==> src/rtl/pic_service_sequencer_if.sv <==
// Signal bundle between the IRR stage / CPU side and the PIC service sequencer.
// The sequencer takes the slave view; the driving side takes the master view.
interface pic_service_sequencer_if;
    logic [7:0] interrupt_req_reg;
    logic [7:0] interrupt_mask;
    logic       inta_n;
    logic [4:0] vector_base;
    logic       auto_eoi;
    logic       eoi_valid;
    logic       eoi_specific;
    logic       eoi_rotate;
    logic [2:0] eoi_level;
    logic       int_out;
    logic [7:0] clear_ir_line;
    logic [7:0] in_service_reg;
    logic [7:0] data_out;
    logic       data_out_en;

    modport master (
        output interrupt_req_reg, interrupt_mask, inta_n, vector_base, auto_eoi,
               eoi_valid, eoi_specific, eoi_rotate, eoi_level,
        input  int_out, clear_ir_line, in_service_reg, data_out, data_out_en
    );

    modport slave (
        input  interrupt_req_reg, interrupt_mask, inta_n, vector_base, auto_eoi,
               eoi_valid, eoi_specific, eoi_rotate, eoi_level,
        output int_out, clear_ir_line, in_service_reg, data_out, data_out_en
    );
endinterface

==> src/rtl/pic_service_sequencer.sv <==
// Priority resolver, ISR/EOI handling and 8086 two-pulse INTA sequencer.
//   state | meaning
//   IDLE  | waiting for first INTA falling edge; int_out follows qualification
//   ACK1  | first INTA low; level latched, ISR set, clear pulse issued
//   GAP   | between the two INTA pulses
//   ACK2  | second INTA low; vector byte driven on data bus
module pic_service_sequencer #(
    parameter int NUM_IR = 8
) (
    input logic                    clk,
    input logic                    reset_n,
    pic_service_sequencer_if.slave bus
);

    typedef enum logic [1:0] {IDLE, ACK1, GAP, ACK2} state_t;

    state_t     r_state;
    logic       r_inta_d;
    logic       r_int;
    logic       r_spurious;
    logic       r_dout_en;
    logic [7:0] r_clear;
    logic [7:0] r_isr;
    logic [7:0] r_dout;
    logic [2:0] r_lowest;
    logic [2:0] r_ack_level;

    // Returns {found, level} of the highest-priority set bit, scanning upward from low+1.
    function automatic logic [3:0] find_top(input logic [7:0] v, input logic [2:0] low);
        logic       found;
        logic [2:0] lvl;
        logic [2:0] idx;
        found = 1'b0;
        lvl   = 3'd0;
        for (int k = 1; k <= NUM_IR; k++) begin
            idx = low + k[2:0];
            if (!found && v[idx]) begin
                found = 1'b1;
                lvl   = idx;
            end
        end
        return {found, lvl};
    endfunction

    // Smaller rank means higher priority.
    function automatic logic [2:0] rank(input logic [2:0] lvl, input logic [2:0] low);
        return lvl - low - 3'd1;
    endfunction

    logic [7:0] w_pending;
    logic [3:0] w_cand;
    logic [3:0] w_isr_top;
    logic       w_qual;
    logic       w_inta_fall;
    logic       w_ack_take;
    logic       w_aeoi_clr;
    logic       w_eoi_hit;
    logic [2:0] w_eoi_lvl;
    logic [7:0] w_isr_next;
    logic [2:0] w_lowest_next;

    assign w_pending   = bus.interrupt_req_reg & ~bus.interrupt_mask;
    assign w_cand      = find_top(w_pending, r_lowest);
    assign w_isr_top   = find_top(r_isr, r_lowest);
    assign w_qual      = w_cand[3] && (!w_isr_top[3] ||
                         (rank(w_cand[2:0], r_lowest) < rank(w_isr_top[2:0], r_lowest)));
    assign w_inta_fall = !bus.inta_n && r_inta_d;
    assign w_ack_take  = (r_state == IDLE) && w_inta_fall && w_qual;
    assign w_aeoi_clr  = (r_state == ACK2) && bus.inta_n && bus.auto_eoi && !r_spurious;
    assign w_eoi_lvl   = bus.eoi_specific ? bus.eoi_level : w_isr_top[2:0];
    assign w_eoi_hit   = bus.eoi_valid &&
                         (bus.eoi_specific ? r_isr[bus.eoi_level] : w_isr_top[3]);

    // Clears first, acknowledge set last so a same-bit collision leaves the bit set.
    always_comb begin
        w_isr_next    = r_isr;
        w_lowest_next = r_lowest;
        if (w_eoi_hit) begin
            w_isr_next[w_eoi_lvl] = 1'b0;
            if (bus.eoi_rotate) w_lowest_next = w_eoi_lvl;
        end
        if (w_aeoi_clr) begin
            w_isr_next[r_ack_level] = 1'b0;
            if (bus.eoi_rotate) w_lowest_next = r_ack_level;
        end
        if (w_ack_take) w_isr_next[w_cand[2:0]] = 1'b1;
    end

    always_ff @(posedge clk or negedge reset_n) begin
        if (!reset_n) begin
            r_state     <= IDLE;
            r_inta_d    <= 1'b1;
            r_int       <= 1'b0;
            r_clear     <= '0;
            r_isr       <= '0;
            r_lowest    <= 3'd7;
            r_ack_level <= 3'd0;
            r_spurious  <= 1'b0;
            r_dout      <= '0;
            r_dout_en   <= 1'b0;
        end else begin
            r_inta_d <= bus.inta_n;
            r_isr    <= w_isr_next;
            r_lowest <= w_lowest_next;
            r_clear  <= '0;
            case (r_state)
                IDLE: begin
                    if (w_inta_fall) begin
                        r_state     <= ACK1;
                        r_int       <= 1'b0;
                        r_ack_level <= w_qual ? w_cand[2:0] : 3'd7;
                        r_spurious  <= !w_qual;
                        if (w_qual) r_clear <= 8'(1) << w_cand[2:0];
                    end else begin
                        r_int <= w_qual;
                    end
                end
                ACK1: if (bus.inta_n) r_state <= GAP;
                GAP: begin
                    if (w_inta_fall) begin
                        r_state   <= ACK2;
                        r_dout    <= {bus.vector_base, r_ack_level};
                        r_dout_en <= 1'b1;
                    end
                end
                ACK2: begin
                    if (bus.inta_n) begin
                        r_state   <= IDLE;
                        r_dout_en <= 1'b0;
                    end
                end
                default: r_state <= IDLE;
            endcase
        end
    end

    assign bus.int_out        = r_int;
    assign bus.clear_ir_line  = r_clear;
    assign bus.in_service_reg = r_isr;
    assign bus.data_out       = r_dout;
    assign bus.data_out_en    = r_dout_en;

endmodule

==> src/flat_wrapper.sv <==
// flat-port wrapper written by rule: the top's interface ports become plain ports
module pic_service_sequencer_flat 
#(
    parameter int NUM_IR = 8
)
  (clk, reset_n, bus_interrupt_req_reg, bus_interrupt_mask, bus_inta_n, bus_vector_base, bus_auto_eoi, bus_eoi_valid, bus_eoi_specific, bus_eoi_rotate, bus_eoi_level, bus_int_out, bus_clear_ir_line, bus_in_service_reg, bus_data_out, bus_data_out_en);
  pic_service_sequencer_if bus_i ();
  input logic clk;
  input logic reset_n;
  input wire logic [$bits(bus_i.interrupt_req_reg)-1:0] bus_interrupt_req_reg;
  input wire logic [$bits(bus_i.interrupt_mask)-1:0] bus_interrupt_mask;
  input wire logic [$bits(bus_i.inta_n)-1:0] bus_inta_n;
  input wire logic [$bits(bus_i.vector_base)-1:0] bus_vector_base;
  input wire logic [$bits(bus_i.auto_eoi)-1:0] bus_auto_eoi;
  input wire logic [$bits(bus_i.eoi_valid)-1:0] bus_eoi_valid;
  input wire logic [$bits(bus_i.eoi_specific)-1:0] bus_eoi_specific;
  input wire logic [$bits(bus_i.eoi_rotate)-1:0] bus_eoi_rotate;
  input wire logic [$bits(bus_i.eoi_level)-1:0] bus_eoi_level;
  output wire logic [$bits(bus_i.int_out)-1:0] bus_int_out;
  output wire logic [$bits(bus_i.clear_ir_line)-1:0] bus_clear_ir_line;
  output wire logic [$bits(bus_i.in_service_reg)-1:0] bus_in_service_reg;
  output wire logic [$bits(bus_i.data_out)-1:0] bus_data_out;
  output wire logic [$bits(bus_i.data_out_en)-1:0] bus_data_out_en;
  assign bus_i.interrupt_req_reg = bus_interrupt_req_reg;
  assign bus_i.interrupt_mask = bus_interrupt_mask;
  assign bus_i.inta_n = bus_inta_n;
  assign bus_i.vector_base = bus_vector_base;
  assign bus_i.auto_eoi = bus_auto_eoi;
  assign bus_i.eoi_valid = bus_eoi_valid;
  assign bus_i.eoi_specific = bus_eoi_specific;
  assign bus_i.eoi_rotate = bus_eoi_rotate;
  assign bus_i.eoi_level = bus_eoi_level;
  assign bus_int_out = bus_i.int_out;
  assign bus_clear_ir_line = bus_i.clear_ir_line;
  assign bus_in_service_reg = bus_i.in_service_reg;
  assign bus_data_out = bus_i.data_out;
  assign bus_data_out_en = bus_i.data_out_en;
  pic_service_sequencer #(.NUM_IR(NUM_IR)) u_core (.clk(clk), .reset_n(reset_n), .bus(bus_i));
endmodule
==> config.mk <==
export PLATFORM = ihp-sg13g2
export DESIGN_NAME = pic_service_sequencer_flat
export DESIGN_NICKNAME = d
export VERILOG_FILES = /design/src/rtl/pic_service_sequencer_if.sv /design/src/rtl/pic_service_sequencer.sv /design/src/flat_wrapper.sv
export SDC_FILE = /design/constraint.sdc
export NUM_CORES = 1
export LEC_CHECK = 0
export BUFFER_PORTS_ARGS = -buffer_cell sg13g2_buf_4
export CORE_MARGIN = 22
export CORE_UTILIZATION = 44
export CTS_BUF_LIST = sg13g2_buf_8
export DETAILED_ROUTE_END_ITERATION = 8
export PLACE_DENSITY = 0.68
export SYNTH_ARGS = -nofsm -noshare
export SYNTH_HDL_FRONTEND = slang
export SYNTH_SLANG_ARGS = --single-unit
==> constraint.sdc <==
create_clock -name clk -period 2.6 [get_ports clk]
set_input_delay 0.13 -clock clk [delete_from_list [all_inputs] [get_ports clk]]
set_output_delay 0.13 -clock clk [all_outputs]
set_load 0.03 [all_outputs]
==> impl_results.md <==
* Post-synthesis mux area share at 25.9%
* Die width at 171 µm
* Critical Path End Type: flip-flop
* WS Path Type: reg -> reg
* Worst Setup Start Kind: flip-flop
* Yosys top cell by area: dfrbpq_1
* Complex-gate fraction of the synthesized area at 17.6%
* Largest family of logic cells by synthesized area: multiplexers
* Final nets at 606
* Yosys warns at 1
* Clk buf depth at 2
* Synth Instances at 482
* Largest net degree at the start of global routing at 9
* Seq cells post-synth at 36
* Critical Path AT at 2.54 ns
* Outcome: completed
* Worst Tran Pin Value at 0.340 ns
* Final Cell Area at 0.00838 mm²
* Share of layout cells above drive strength 1 at 15.6%
* Cts-stage hold buffer count at 0
* DPL Wire Length at 14100 µm
* Drt pass-1 iters at 5
* Worst skew pair latency at 0.17 ns
* Die area at 0.0293 mm²
* Core outline area at 0.0158 mm²
* Initial core utilization at 45.0%
* Metal3 GRT Util at 12.1%
* Seq/Total Area, Yosys at 24.8%
* Max-cap viol count at 0
* Fin crit share at 96.2%
* Leading cell type in the layout, fill and taps excluded: buf_4
* Hold Fails Final Rpt at 0
* Vias per cell at 7.06
* GRT busiest layer: Metal2
* Area contributors post-synth: dfrbpq_1, mux4_1, mux2_1, o21ai_1, nor2_1
* H-tree depth at 3
* Fin crit period at 2.50 ns
* Post-synth top area share at 24.8%
* Post-synthesis simple-gate area fraction at 23.2%
* Synthesized cell area at 0.00711 mm²
* Hold Path Class: in -> reg
* Die Height at 171 µm
* Post-synth net total at 513
* # clock sinks at 36
* WP data required at 2.64 ns
* Residual DRC at 0
* Final setup violation count at 0
* Most frequent cells in the layout: buf_4, buf_1, mux2_1
* Port buffer count at 56
* Clock root buffer: buf_8
* Site row count at 33
* DRT iter0 DRCs at 278
* Xor and xnor area share after synthesis at 1.63%
* Area Growth Syn to Fin at 17.8%
* Clock transition at the registers of the reported paths at 0.03 ns
* Routed Antenna Nets at 0
* Remaining global-route overflow at 0
* CTS tree: built
* GRT Util Overall at 7.84%
* GR Util Metal4 at 0.172%
* Vias in the first global route at 3995
* Final Wtd Congestion at 0.525
* First-pass GRT wire length at 26600 µm
* Final Max Slew Viols at 0
* Syn Area/Cell at 14.8 µm²
* Initial antenna violation count at 0
* I/O Pins at 57
* CP max FO at 8
* Synth cell types at 36
* CTS Buf Count at 9
* Vias after detailed routing at 4076
* Clock skew at 0.00249 ns
* Area after DPL at 0.00805 mm²
* Grt Metal2 use at 20.1%
* Diodes inserted at 0
* # Taps at 0
* Highest Clock Rate at 400 MHz
* Pins over their fanout limit at 0
* DR WL/cell at 29.9 µm
* Worst rel slew slack at 86.5%
* WL final at 17300 µm
-- worst paths after layout --
check	from	cells past startpoint	slack [ns]	to
setup / recovery	u_core.r_lowest[1]	16	0.1	u_core.bus.in_service_reg[3]
hold / removal	bus_inta_n	2	0.10	u_core.r_state[0]
setup reg to reg	u_core.r_lowest[1]	16	0.1	u_core.bus.in_service_reg[3]
hold reg to reg	u_core.r_inta_d	1	0.28	u_core.r_state[0]
max in group asynchronous	reset_n	3	1.97	u_core.r_lowest[1]
min in group asynchronous	reset_n	1	0.16	u_core.bus.in_service_reg[1]
-- synthesized netlist by cell type --
cell	instances
a21o_1	19
a21oi_1	27
a21oi_2	1
a221oi_1	11
a22oi_1	17
and2_1	16
and3_1	4
buf_1	25
buf_2	9
buf_4	1
buf_8	3
dfrbpq_1	36
inv_1	22
inv_2	1
inv_4	1
mux2_1	46
mux2_2	1
mux4_1	26
nand2_1	32
nand2b_1	14
nand3_1	15
nand3b_1	6
nand4_1	7
nor2_1	39
nor2_2	1
nor2b_1	14
nor3_1	6
nor3_2	1
nor4_1	13
nor4_2	1
o21ai_1	45
or2_1	9
or3_1	3
or4_1	2
xnor2_1	7
xor2_1	1
-- final cells by class --
class	count	area, µm²
Sequential cell	36	1770
Timing Repair Buffer	120	1340
Fill cell	900	7430
Clock buffer	9	212
Clock inverter	4	21.8
Multi-Input combinational cell	384	4900
Inverter	24	138
-- cell families (layout without fill, tap and decap cells) --
group,Yosys count,count (layout)
and+or+nand+nor,183,183
AOI/OAI and AO/OA,120,120
muxes,73,73
buffers and inverters,62,157
DFF,36,36
xor gates and xnor gates,8,8
-- routing by layer --
layer   up-vias  routed length, µm
Metal5        -                  4
Metal1     2017                  -
Metal3      138               7470
Metal2     1919               9090
Metal4        2                697
-- per-stage QoR --
step	cells	TNS (ns)	util [%]	hold slack, ns	worst slack (ns)
6_report	577	0	53.0	0.103	0.0979
3_5_place_dp	558	-0.0102	50.9	0.260	-0.00656
5_1_grt	577	-0.0294	53.0	0.0939	-0.0106
4_1_cts	572	0	52.4	0.0959	0.0422
3_3_place_gp	558	0	50.9	0.268	0.0366
2_1_floorplan	482	0	-	0.183	0.387
-- repair_timing --
item | CTS | global route
resized for setup | 0 | 10
pin swaps | 1 | 4
setup endpoints to repair | 5 | 21
setup buffers | 1 | 5
hold endpoints to repair | 0 | 0
-- worst max-delay path, cell delays in order, from the launching register on --
cell and delay [ns]:
dfrbpq_1 0.23, buf_2 0.14, buf_1 0.16, buf_2 0.17, mux2_1 0.19, mux2_1 0.15, nand4_1 0.06, o21ai_1 0.07
a21o_1 0.14, a221oi_1 0.27, mux2_1 0.17, o21ai_1 0.07, a221oi_1 0.14, buf_1 0.14, a21oi_2 0.08, buf_4 0.12
o21ai_1 0.09
Power is left out: the tool's default activity adds up to more than one toggle a clock period on the data nets, which glitch-free logic cannot reach.
